[config.mk]
export PLATFORM = ihp-sg13g2
export DESIGN_NAME = fft_stage_sequencer
export DESIGN_NICKNAME = d
export VERILOG_FILES = /design/src/rtl/fft_stage_sequencer.sv
export SDC_FILE = /design/constraint.sdc
export NUM_CORES = 1
export LEC_CHECK = 0
export ABC_AREA = 1
export BUFFER_PORTS_ARGS = -buffer_cell sg13g2_buf_2
export CAP_MARGIN = 5
export CORE_AREA = 20 20 83 86
export DETAILED_ROUTE_END_ITERATION = 8
export DIE_AREA = 0 0 103 106
export PLACE_DENSITY = 0.58
export SLEW_MARGIN = 20
export SYNTH_ARGS = -nofsm -noshare
export SYNTH_HDL_FRONTEND = slang
export SYNTH_SLANG_ARGS = --single-unit
[constraint.sdc]
create_clock -name clk -period 1.4 [get_ports clk]
set_clock_uncertainty 0.1 [all_clocks]
set_input_delay 0.28 -clock clk [delete_from_list [all_inputs] [get_ports clk]]
set_output_delay 0.28 -clock clk [all_outputs]
set_load 0.005 [all_outputs]
[src/rtl/fft_stage_sequencer.sv]
// Radix-2 DIT FFT control sequencer: bit-reversed load, then S stages of N/2 butterflies.
// Optional FFT_SEQ_HOLD_EN adds a hold input that freezes the RUN counters.
module fft_stage_sequencer #(
  parameter int N      = 8,
  parameter int PHASES = 3,
  localparam int S  = $clog2(N),
  localparam int AW = $clog2(N),
  localparam int TW = AW - 1,
  localparam int SW = $clog2(S),
  localparam int PW = (PHASES > 1) ? $clog2(PHASES) : 1
) (
  input  logic          clk,
  input  logic          rst,
  input  logic          start,
`ifdef FFT_SEQ_HOLD_EN
  input  logic          hold,
`endif
  input  logic          in_vld,
  output logic          in_rdy,
  output logic          ld_we,
  output logic [AW-1:0] ld_addr,
  output logic [SW-1:0] stage,
  output logic [PW-1:0] phase,
  output logic [AW-1:0] addr_a,
  output logic [AW-1:0] addr_b,
  output logic [TW-1:0] tw_idx,
  output logic          bf_en,
  output logic          busy,
  output logic          done
);

  typedef enum logic [1:0] {IDLE, LOAD, RUN, DONE} state_t;

  localparam logic [PW-1:0] PLAST = PW'(PHASES - 1);
  localparam logic [TW-1:0] BLAST = TW'(N / 2 - 1);
  localparam logic [SW-1:0] SLAST = SW'(S - 1);
  localparam logic [AW-1:0] LLAST = AW'(N - 1);

  state_t        st;
  logic [AW-1:0] ld_cnt;
  logic [TW-1:0] bfly;
  logic [SW-1:0] stg;
  logic [PW-1:0] ph;
  logic          hold_i;
  logic          run;
  logic          ph_last;

`ifdef FFT_SEQ_HOLD_EN
  assign hold_i = hold;
`else
  assign hold_i = 1'b0;
`endif

  assign run     = (st == RUN);
  assign ph_last = (ph == PLAST);

  always_ff @(posedge clk) begin
    if (rst) begin
      st     <= IDLE;
      ld_cnt <= '0;
      bfly   <= '0;
      stg    <= '0;
      ph     <= '0;
    end else begin
      unique case (st)
        IDLE: begin
          if (start) begin
            st     <= LOAD;
            ld_cnt <= '0;
          end
        end
        LOAD: begin
          if (in_vld) begin
            if (ld_cnt == LLAST) begin
              st     <= RUN;
              ld_cnt <= '0;
              stg    <= '0;
              bfly   <= '0;
              ph     <= '0;
            end else begin
              ld_cnt <= ld_cnt + 1'b1;
            end
          end
        end
        RUN: begin
          if (!hold_i) begin
            if (ph_last) begin
              ph <= '0;
              if (bfly == BLAST) begin
                bfly <= '0;
                if (stg == SLAST) begin
                  stg <= '0;
                  st  <= DONE;
                end else begin
                  stg <= stg + 1'b1;
                end
              end else begin
                bfly <= bfly + 1'b1;
              end
            end else begin
              ph <= ph + 1'b1;
            end
          end
        end
        DONE: st <= IDLE;
      endcase
    end
  end

  // mask covers the in-group position; at the last stage it spans all of bfly
  logic [TW-1:0] mask, pos, grp, tw;
  logic [AW-1:0] a, b, rev;

  always_comb begin
    mask = ~({TW{1'b1}} << stg);
    pos  = bfly & mask;
    grp  = bfly >> stg;
    a    = ((AW'(grp) << stg) << 1) | AW'(pos);
    b    = a + (AW'(1) << stg);
    tw   = pos << (SLAST - stg);
    rev  = '0;
    for (int i = 0; i < AW; i++) begin
      rev[i] = ld_cnt[AW-1-i];
    end
  end

  assign in_rdy  = (st == LOAD);
  assign ld_we   = in_vld & in_rdy;
  assign ld_addr = in_rdy ? rev : '0;
  assign busy    = (st == LOAD) || run;
  assign done    = (st == DONE);
  assign stage   = run ? stg : '0;
  assign phase   = run ? ph : '0;
  assign addr_a  = run ? a : '0;
  assign addr_b  = run ? b : '0;
  assign tw_idx  = run ? tw : '0;
  assign bf_en   = run & ph_last & ~hold_i;

endmodule

==> reports/summary.txt, run 1 <==
Status = completed
Metal3 wire length = 1.215 mm
Vias after detailed routing = 765
Flop2flop setup slack = 0.20 ns
Die area = 10920 µm²
Ant diodes = 0
Area growth syn-to-layout = 24.67%
Die Wd = 103 µm
HP Class = input port to flop
Taps Inserted = 0
Fmax achieved = 0.7656 GHz
Synthesis Warnings = 1
GRT Total Usage = 3.863%
Worst slew pin tran = 0.1810 ns
Hold slack = 0.1394 ns
Wl on Metal2 = 1.607 mm
1st-iter DRT viols = 28
Arr. time, crit path = 0.93 ns
Mapped Cells = 111
DP HPWL = 2.346 mm
CP Launch Type = flop
Clock Latency Late Sink = 0.17 ns
Area of the multi-input gates = 714.9 µm²
Placeable Area = 3774 µm²
Max-fanout violation count = 0
Clock tree from TritonCTS = done
Post-DR vias/cell = 5.033
Root Buffer Master = buf_2
Critical path required time = 1.02 ns
Sequential share of the synthesized area = 39.39%
Post-Syn Area = 1368 µm²
Critical Setup Path Class = flop to output pin
First-pass iteration count of the detailed router = 4
Setup tns final = 0 ns
Synth top area cells = dfrbpq_1, nand2_1, nor2_1
GPL Wtd Cong = 0.5062
Max-Cap Viols = 0
Worst VDD drop = 0.003577 V
Max clock buf depth = 2
Seq cells post-synth = 11
Cts-stage hold buffer count = 0
Commonest cells in the netlist = nand2_1, nor2_1, inv_1, dfrbpq_1, o21ai_1
Top cell type by total area after synthesis = dfrbpq_1
Avg Cell Area, Syn = 12.32 µm²
Tmin final = 1.306 ns
Number of CTS-inserted buffers = 3
DRT antenna net count = 0
Slew HR = 92.78%
Number of global-route vias before repair = 759
Rows = 16
Pleak = 131.6 nW
DP Worst Slack = 0.1255 ns
Metal4 wire len = 47 µm
Design Area, Final = 1706 µm²
Pwr/cell area = 379.7 nW/µm²
Fillers = 262
Unrepaired setup endpoints after global routing = yes
Max FO, Critical Path = 6
Total routed wirelength = 2.870 mm
Die height = 106 µm
Final setup margin = 0.09375 ns
Port bufs = 23
Count leader, synth = nand2_1
DRC = 0
Hold Fails Final Rpt = 0
Grt total ovfl = 0
Clock slew at reported path FFs = 0.07 ns
Post-synth cell types = 18
Post-place instance area = 1640 µm²
Starting density of the core = 36.25%
First-pass GRT wire length = 4.557 mm
Period utilization = 93.30%
Max-slew violations = 0
I/O pin total = 24
Wire per inst = 18.88 µm
Max Used Layer = Metal4
CTS sink cnt = 11
H-tree depth = 1
Initial antenna violation count = 0
Synth top area share = 39.39%
Top_reg_cell synth = dfrbpq_1
Final setup viols = 0
Setup crit end kind = output pin
FF/Latch Area = 542.5 µm²
# nets final = 157
Share of layout cells above drive strength 1 = 27.63%
Pin count of the biggest net entering global routing = 9
==> flip-flops by register name (all words and copies together) (netlist names) <==
register	count
ph	2
stg	2
bfly	2
st	2
ld_cnt	3
==> layout by cell type (no fill, tap or decap) <==
| master | netlist | final |
|---|---|---|
| buf_1 | 0 | 5 |
| a21oi_1 | 8 | 8 |
| nand3_1 | 7 | 7 |
| nand2_2 | 5 | 6 |
| nand4_1 | 2 | 2 |
| nor2_1 | 15 | 15 |
| nand2b_1 | 2 | 2 |
| inv_2 | 2 | 2 |
| nor2b_1 | 5 | 4 |
| nor3_1 | 2 | 2 |
| buf_2 | 0 | 26 |
| dfrbpq_2 | 0 | 2 |
| nor2b_2 | 0 | 1 |
| nor3_2 | 1 | 1 |
| nand2_1 | 24 | 23 |
| dfrbpq_1 | 11 | 9 |
| tiehi | 1 | 11 |
| inv_4 | 1 | 1 |
| inv_1 | 12 | 13 |
| o21ai_1 | 9 | 9 |
| nor2_2 | 3 | 3 |
==> report_power, final <==
part | switching [mW] | internal (mW) | total [mW]
clock | 0.0744 | 0.0452 | 0.120
combinational | 0.0465 | 0.0355 | 0.0820
sequential | 0.00782 | 0.438 | 0.446
total | 0.129 | 0.519 | 0.648
==> final timing paths <==
path,endpoint,start,cells past startpoint
worst min-delay path,st[1]$_SDFFE_PP0P_,rst,2
worst min register to register,stg[0]$_SDFFE_PP0P_,stg[0]$_SDFFE_PP0P_,2
worst max-delay path,addr_b[1],st[0]$_SDFFE_PP0P_,7
worst max register to register,stg[1]$_SDFFE_PP0P_,st[0]$_SDFFE_PP0P_,9
==> metal layers <==
| metal | GRT usage (%) | vias to the layer above |
|---|---|---|
| Metal1 | - | 431 |
| Metal2 | 9.931 | 322 |
| Metal3 | 6.090 | 12 |
| Metal4 | 0 | 0 |
| Metal5 | 0 | - |
==> cell families after synthesis <==
family / Yosys count / synth area share [%]
buf+inv: 16 / 8.355
flops: 11 / 39.39
compound gates: 17 / 11.27
simple gates: 66 / 40.45
other cells: 1 / 0.5305
==> cell type report <==
type / count / area share, %
Clock inverter: 1 / 0.3191
Inverter: 15 / 5.319
Tie cell: 11 / 4.681
Clock buffer: 3 / 1.596
Sequential cell: 11 / 31.81
Timing Repair Buffer: 28 / 14.36
Multi-Input combinational cell: 83 / 41.91
==> repair_timing <==
| item | CTS | global route |
|---|---|---|
| setup buffers | 0 | 3 |
| setup endpoints to repair | 1 | 9 |
| cloned | 0 | 0 |
| gates resized for setup | 1 | 3 |
==> critical path: stages (launching register included) <==
cell and delay (ns):
dfrbpq_2 0.22, inv_4 0.04, nand2_2 0.07, inv_2 0.07
nand3_1 0.11, nand2b_1 0.12, nand3_1 0.05, buf_2 0.08
==> per-stage QoR <==
stage / std cells / power (mW) / util (%)
floorplan: 121 / 0.5044 / -
global placement: 145 / 0.5319 / 43.46
detailed placement: 145 / 0.5326 / 43.46
CTS: 149 / 0.6488 / 44.42
global route: 152 / 0.6839 / 45.19
finish: 152 / 0.6476 / 45.19
(Power assumes the default switching activity.)
==> inputs of run 2 (changes only) <==
- BUFFER_PORTS_ARGS: -buffer_cell sg13g2_buf_2 -> -buffer_cell sg13g2_buf_1
- MAX_ROUTING_LAYER: not set -> Metal4
==> reports/summary.txt, run 2 (synthesis results as in run 1) <==
Max-fanout violation count = 0 (unchanged)
Share of layout cells above drive strength 1 = 12.27% (-15 points)
Clock Latency Late Sink = 0.17 ns (about the same)
Max clock buf depth = 2 (unchanged)
Post-DR vias/cell = 5.160 (+2.5%)
Most flop-heavy register = ld_cnt
Slew HR = 92.23% (-0.55 points)
Total routed wirelength = 2.950 mm (+2.8%)
Metal4 wire len = 87 µm (+85%)
Setup crit end kind = flop
DP HPWL = 2.261 mm (-3.6%)
Number of CTS-inserted buffers = 3 (unchanged)
HP Class = input port to flop
# nets final = 168 (+7.0%)
Placeable Area = 3774 µm² (unchanged)
First-pass GRT wire length = 4.392 mm (-3.6%)
Commonest non-fill, non-tap cell in the layout = buf_1
Die Wd = 103 µm (unchanged)
Cts-stage hold buffer count = 0 (unchanged)
DRC = 0 (unchanged)
Max-slew violations = 0 (unchanged)
Vias after detailed routing = 841 (+9.9%)
Starting density of the core = 36.25% (unchanged)
GPL Wtd Cong = 0.6268 (+24%)
Final Util = 46.39% (+1.2 points)
Final setup margin = 0.07640 ns (-0.01735 ns)
Clock slew at reported path FFs = 0.07 ns (about the same)
Max reg flops = 3 (unchanged)
Number of global-route vias before repair = 747 (-1.6%)
Metal3 wire length = 1.227 mm (+0.99%)
First-pass iteration count of the detailed router = 4 (unchanged)
Tmin final = 1.324 ns (+0.01735 ns)
NetSw = 0.1325 mW (+2.9%)
Gate power share = 15.0% (+2.3 points)
CTS sink cnt = 11 (unchanged)
CP Launch Type = flop
Arr. time, crit path = 1.29 ns (+0.36 ns)
Design Area, Final = 1751 µm² (+2.7%)
Setup tns final = 0 ns (unchanged)
Final setup viols = 0 (unchanged)
Worst slew pin tran = 0.1949 ns (+0.01387 ns)
Sw Ratio = 20.04% (+0.16 points)
Hold Fails Final Rpt = 0 (unchanged)
DRT antenna net count = 0 (unchanged)
Post-place instance area = 1598 µm² (-2.5%)
Rows = 16 (unchanged)
Grt total ovfl = 0 (unchanged)
Taps Inserted = 0 (unchanged)
Max FO, Critical Path = 4 (-2)
Pin count of the biggest net entering global routing = 9 (unchanged)
Flop pwr share = 67.7% (-1.1 points)
Clock tree from TritonCTS = done
Port bufs = 23 (unchanged)
H-tree depth = 1 (unchanged)
Period utilization = 94.54% (+1.2 points)
Wire per inst = 18.10 µm (-4.1%)
Fmax achieved = 0.7555 GHz (-1.3%)
Clock Power Share = 17.3% (-1.2 points)
Critical path required time = 1.37 ns (+0.35 ns)
GRT Total Usage = 5.171% (+1.3 points)
Status = completed
Critical Setup Path Class = flop to flop
Root Buffer Master = buf_2
Wl on Metal2 = 1.635 mm (+1.7%)
DP Worst Slack = 0.1370 ns (+0.01152 ns)
Area growth syn-to-layout = 27.98%
Fillers = 248 (-5.3%)
Max-Cap Viols = 0 (unchanged)
Die area = 10920 µm² (unchanged)
I/O pin total = 24 (unchanged)
Pleak = 129.9 nW (-1.3%)
Ant diodes = 0 (unchanged)
Initial antenna violation count = 0 (unchanged)
Pwr/cell area = 377.5 nW/µm² (-0.58%)
Commonest cells after routing, fill and taps aside = buf_1, nand2_1, nor2_1
Worst VDD drop = 0.001867 V (-48%)
Die height = 106 µm (unchanged)
Power Internal = 0.5284 mW (+1.9%)
1st-iter DRT viols = 34 (+21%)
==> run 2: changes by cell type in the layout (fill, tap and decap cells not counted) <==
cell / before / now
nor2_1: 15 / 14
buf_2: 26 / 3
buf_1: 5 / 39
inv_2: 2 / 1
nor2_2: 3 / 4
inv_4: 1 / 2
==> run 2: critical path, stage by stage, from the launching register on <==
cell and delay [ns]:
dfrbpq_2 0.23, buf_1 0.08, buf_1 0.07, buf_1 0.06, buf_1 0.06, buf_1 0.06
buf_1 0.07, buf_1 0.07, buf_1 0.07, buf_1 0.07, buf_1 0.06, buf_1 0.06
nand3_1 0.08, nand2_1 0.05, nor2b_1 0.03
==> run 2: cell type report <==
class	instances	area, µm²	share of cell area, %
multi-input cells	83	718.5	41.04
tie cells	11	79.83	4.560
repair buffers	39	283.0	16.17
inverters	15	94.35	5.389
clock inverters	1	5.443	0.3109
clock buffers	3	27.22	1.554
flip-flops and latches	11	542.5	30.98
==> run 2: layer usage <==
metal	share of wire [%]	vias up	global-route usage (%)
Metal1	-	451	-
Metal2	55	363	9.885
Metal3	42	27	5.497
Metal4	2.9	0	0
Metal5	0	-	-
==> run 2: worst paths after layout <==
check | start | end | slack (ns) | depth (start not counted)
worst max register to register | st[0]$_SDFFE_PP0P_ | st[0]$_SDFFE_PP0P_ | 0.08 | 14
worst max-delay path | st[0]$_SDFFE_PP0P_ | st[0]$_SDFFE_PP0P_ | 0.08 | 14
worst min register to register | stg[0]$_SDFFE_PP0P_ | stg[0]$_SDFFE_PP0P_ | 0.22 | 2
worst min-delay path | rst | bfly[0]$_SDFFE_PP0P_ | 0.18 | 2
==> run 2: metrics by stage <==
step	hold slack (ns)	instances	total power, mW
global route	0.1573	163	0.6929
global placement	0.1950	145	0.5273
detailed placement	0.1990	145	0.5273
CTS	0.1667	149	0.6370
finish	0.1755	163	0.6610
floorplan	0.1768	121	0.5044
==> run 2: power groups by stage <==
stage / logic, mW / registers, mW / clock network, mW
finish: 0.0991 / 0.448 / 0.114
global route: 0.113 / 0.448 / 0.133
global placement: 0.0721 / 0.455 / 0
floorplan: 0.0509 / 0.453 / 0
detailed placement: 0.0722 / 0.455 / 0
CTS: 0.0722 / 0.446 / 0.119
==> run 2: timing repair <==
action                                  4_1_cts  5_1_grt
setup buffers                                 0       14
gates resized for setup                       0        6
endpoints found under the setup margin        0        6
==> inputs of run 3 (changes only) <==
- RECOVER_POWER: not set -> 25
==> reports/summary.txt, run 3 (synthesis results as in run 1) <==
Status = completed
Critical path required time = 1.37 ns (about the same)
Metal4 wire len = 95 µm (+9.2%)
Gate power share = 15.0% (about the same)
Pwr/cell area = 378.4 nW/µm² (+0.23%)
H-tree depth = 1 (unchanged)
Final setup margin = 0.07788 ns (+0.001478 ns)
Pleak = 129.8 nW (about the same)
GRT Total Usage = 5.171% (unchanged)
Number of global-route vias before repair = 747 (unchanged)
Clock Latency Late Sink = 0.17 ns (about the same)
Starting density of the core = 36.25% (unchanged)
DP Worst Slack = 0.1370 ns (unchanged)
Final setup viols = 0 (unchanged)
Slew HR = 92.74% (+0.52 points)
Placeable Area = 3774 µm² (unchanged)
Vias after detailed routing = 845 (+0.48%)
Crit path buf inv count = 11 (unchanged)
Worst Hold Path Cells = 2 (unchanged)
Period utilization = 94.44% (-0.11 points)
CTS sink cnt = 11 (unchanged)
Critical path's slowest cell = dfrbpq_2
Critical Setup Path Class = flop to flop
FF-to-FF path depth = 14 (unchanged)
Die height = 106 µm (unchanged)
Post-DR vias/cell = 5.184 (+0.48%)
Critical path's largest stage delay = 0.23 ns (about the same)
Max clock buf depth = 2 (unchanged)
Power Internal = 0.5283 mW (about the same)
Critical path's most frequent cell = buf_1
First-pass iteration count of the detailed router = 4 (unchanged)
DP HPWL = 2.261 mm (unchanged)
Clock Power Share = 17.3% (about the same)
Flop pwr share = 67.7% (about the same)
Final Util = 46.30% (-0.096 points)
Wl on Metal2 = 1.624 mm (-0.67%)
Max reg flops = 3 (unchanged)
Sw Ratio = 20.07% (+0.027 points)
DRC = 0 (unchanged)
Cell depth of the worst setup path = 14 (unchanged)
Rows = 16 (unchanged)
Max FO, Critical Path = 4 (unchanged)
Arr. time, crit path = 1.29 ns (about the same)
Initial antenna violation count = 0 (unchanged)
Root Buffer Master = buf_2
Area growth syn-to-layout = 27.72%
Cts-stage hold buffer count = 0 (unchanged)
I/O pin total = 24 (unchanged)
Fmax achieved = 0.7564 GHz (+0.11%)
Pin count of the biggest net entering global routing = 9 (unchanged)
Setup crit end kind = flop
Commonest non-fill, non-tap cell in the layout = buf_1
Max-fanout violation count = 0 (unchanged)
Commonest cells after routing, fill and taps aside = buf_1, nand2_1, nor2_1
NetSw = 0.1327 mW (+0.16%)
Family with the most delay on the worst path = buffers and inverters
First-pass GRT wire length = 4.392 mm (unchanged)
Port bufs = 23 (unchanged)
Worst slew pin tran = 0.1820 ns (-0.01293 ns)
Clock tree from TritonCTS = done
Clock slew at reported path FFs = 0.07 ns (about the same)
# nets final = 168 (unchanged)
Max-slew violations = 0 (unchanged)
Die Wd = 103 µm (unchanged)
Max-Cap Viols = 0 (unchanged)
Wire per inst = 18.10 µm (unchanged)
Most flop-heavy register = ld_cnt
Worst path cell trace = buf_1 -> buf_1 -> buf_1 -> buf_1 -> buf_1 -> buf_1 -> buf_1 -> buf_1 -> buf_1 -> buf_1 -> buf_1 -> nand3_1 -> nand2_1 -> nor2b_1
Tmin final = 1.322 ns (-0.001478 ns)
Hold Fails Final Rpt = 0 (unchanged)
CP Launch Type = flop
DRT antenna net count = 0 (unchanged)
Grt total ovfl = 0 (unchanged)
GPL Wtd Cong = 0.6268 (unchanged)
Metal3 wire length = 1.229 mm (+0.16%)
Total routed wirelength = 2.950 mm (unchanged)
1st-iter DRT viols = 50 (+47%)
Share of layout cells above drive strength 1 = 11.66% (-0.61 points)
Die area = 10920 µm² (unchanged)
HP Class = input port to flop
Taps Inserted = 0 (unchanged)
Worst VDD drop = 0.001867 V (about the same)
Number of CTS-inserted buffers = 3 (unchanged)
Ant diodes = 0 (unchanged)
run 3: final timing paths:
path                            start                   end  slack [ns]
setup / recovery   st[0]$_SDFFE_PP0P_    st[0]$_SDFFE_PP0P_        0.08
hold / removal                    rst  bfly[0]$_SDFFE_PP0P_        0.18
setup reg to reg   st[0]$_SDFFE_PP0P_    st[0]$_SDFFE_PP0P_        0.08
hold reg to reg   stg[0]$_SDFFE_PP0P_   stg[0]$_SDFFE_PP0P_        0.22
run 3: per-stage QoR:
stage | instance area, µm² | setup TNS [ns] | hold slack (ns) | power (mW) | instances
detailed placement | 1598 | 0 | 0.1990 | 0.5273 | 145
finish | 1747 | 0 | 0.1756 | 0.6612 | 163
floorplan | 1441 | 0 | 0.1768 | 0.5044 | 121
global placement | 1598 | 0 | 0.1950 | 0.5273 | 145
CTS | 1631 | 0 | 0.1667 | 0.6370 | 149
global route | 1747 | -0.05952 | 0.1573 | 0.6929 | 163
run 3: final cells by class:
type | instances | area [µm²]
Fill cell | 249 | 2027
Multi-Input combinational cell | 83 | 714.9
Clock buffer | 3 | 27.22
Timing Repair Buffer | 39 | 283.0
Clock inverter | 1 | 5.443
Inverter | 15 | 94.35
Sequential cell | 11 | 542.5
Tie cell | 11 | 79.83
run 3: per-layer routing:
layer   vias to the layer above  part of all wire, %  global-route usage [%]
Metal5                        -                    0                       -
Metal4                        0                  3.2                       0
Metal3                       29                   42                   5.497
Metal2                      365                   55                   9.885
Metal1                      451                    -                       -
run 3: power by group through the flow:
stage	combinational [mW]	sequential (mW)	clock, mW
after floorplan	0.0509	0.453	0
after global placement	0.0721	0.455	0
after detailed placement	0.0722	0.455	0
after CTS	0.0722	0.446	0.119
after global routing	0.113	0.448	0.133
final	0.0990	0.447	0.115
run 3: timing repair:
action / CTS / global route
setup buffers: 0 / 14
endpoints found under the setup margin: 0 / 6
resized for setup: 0 / 6
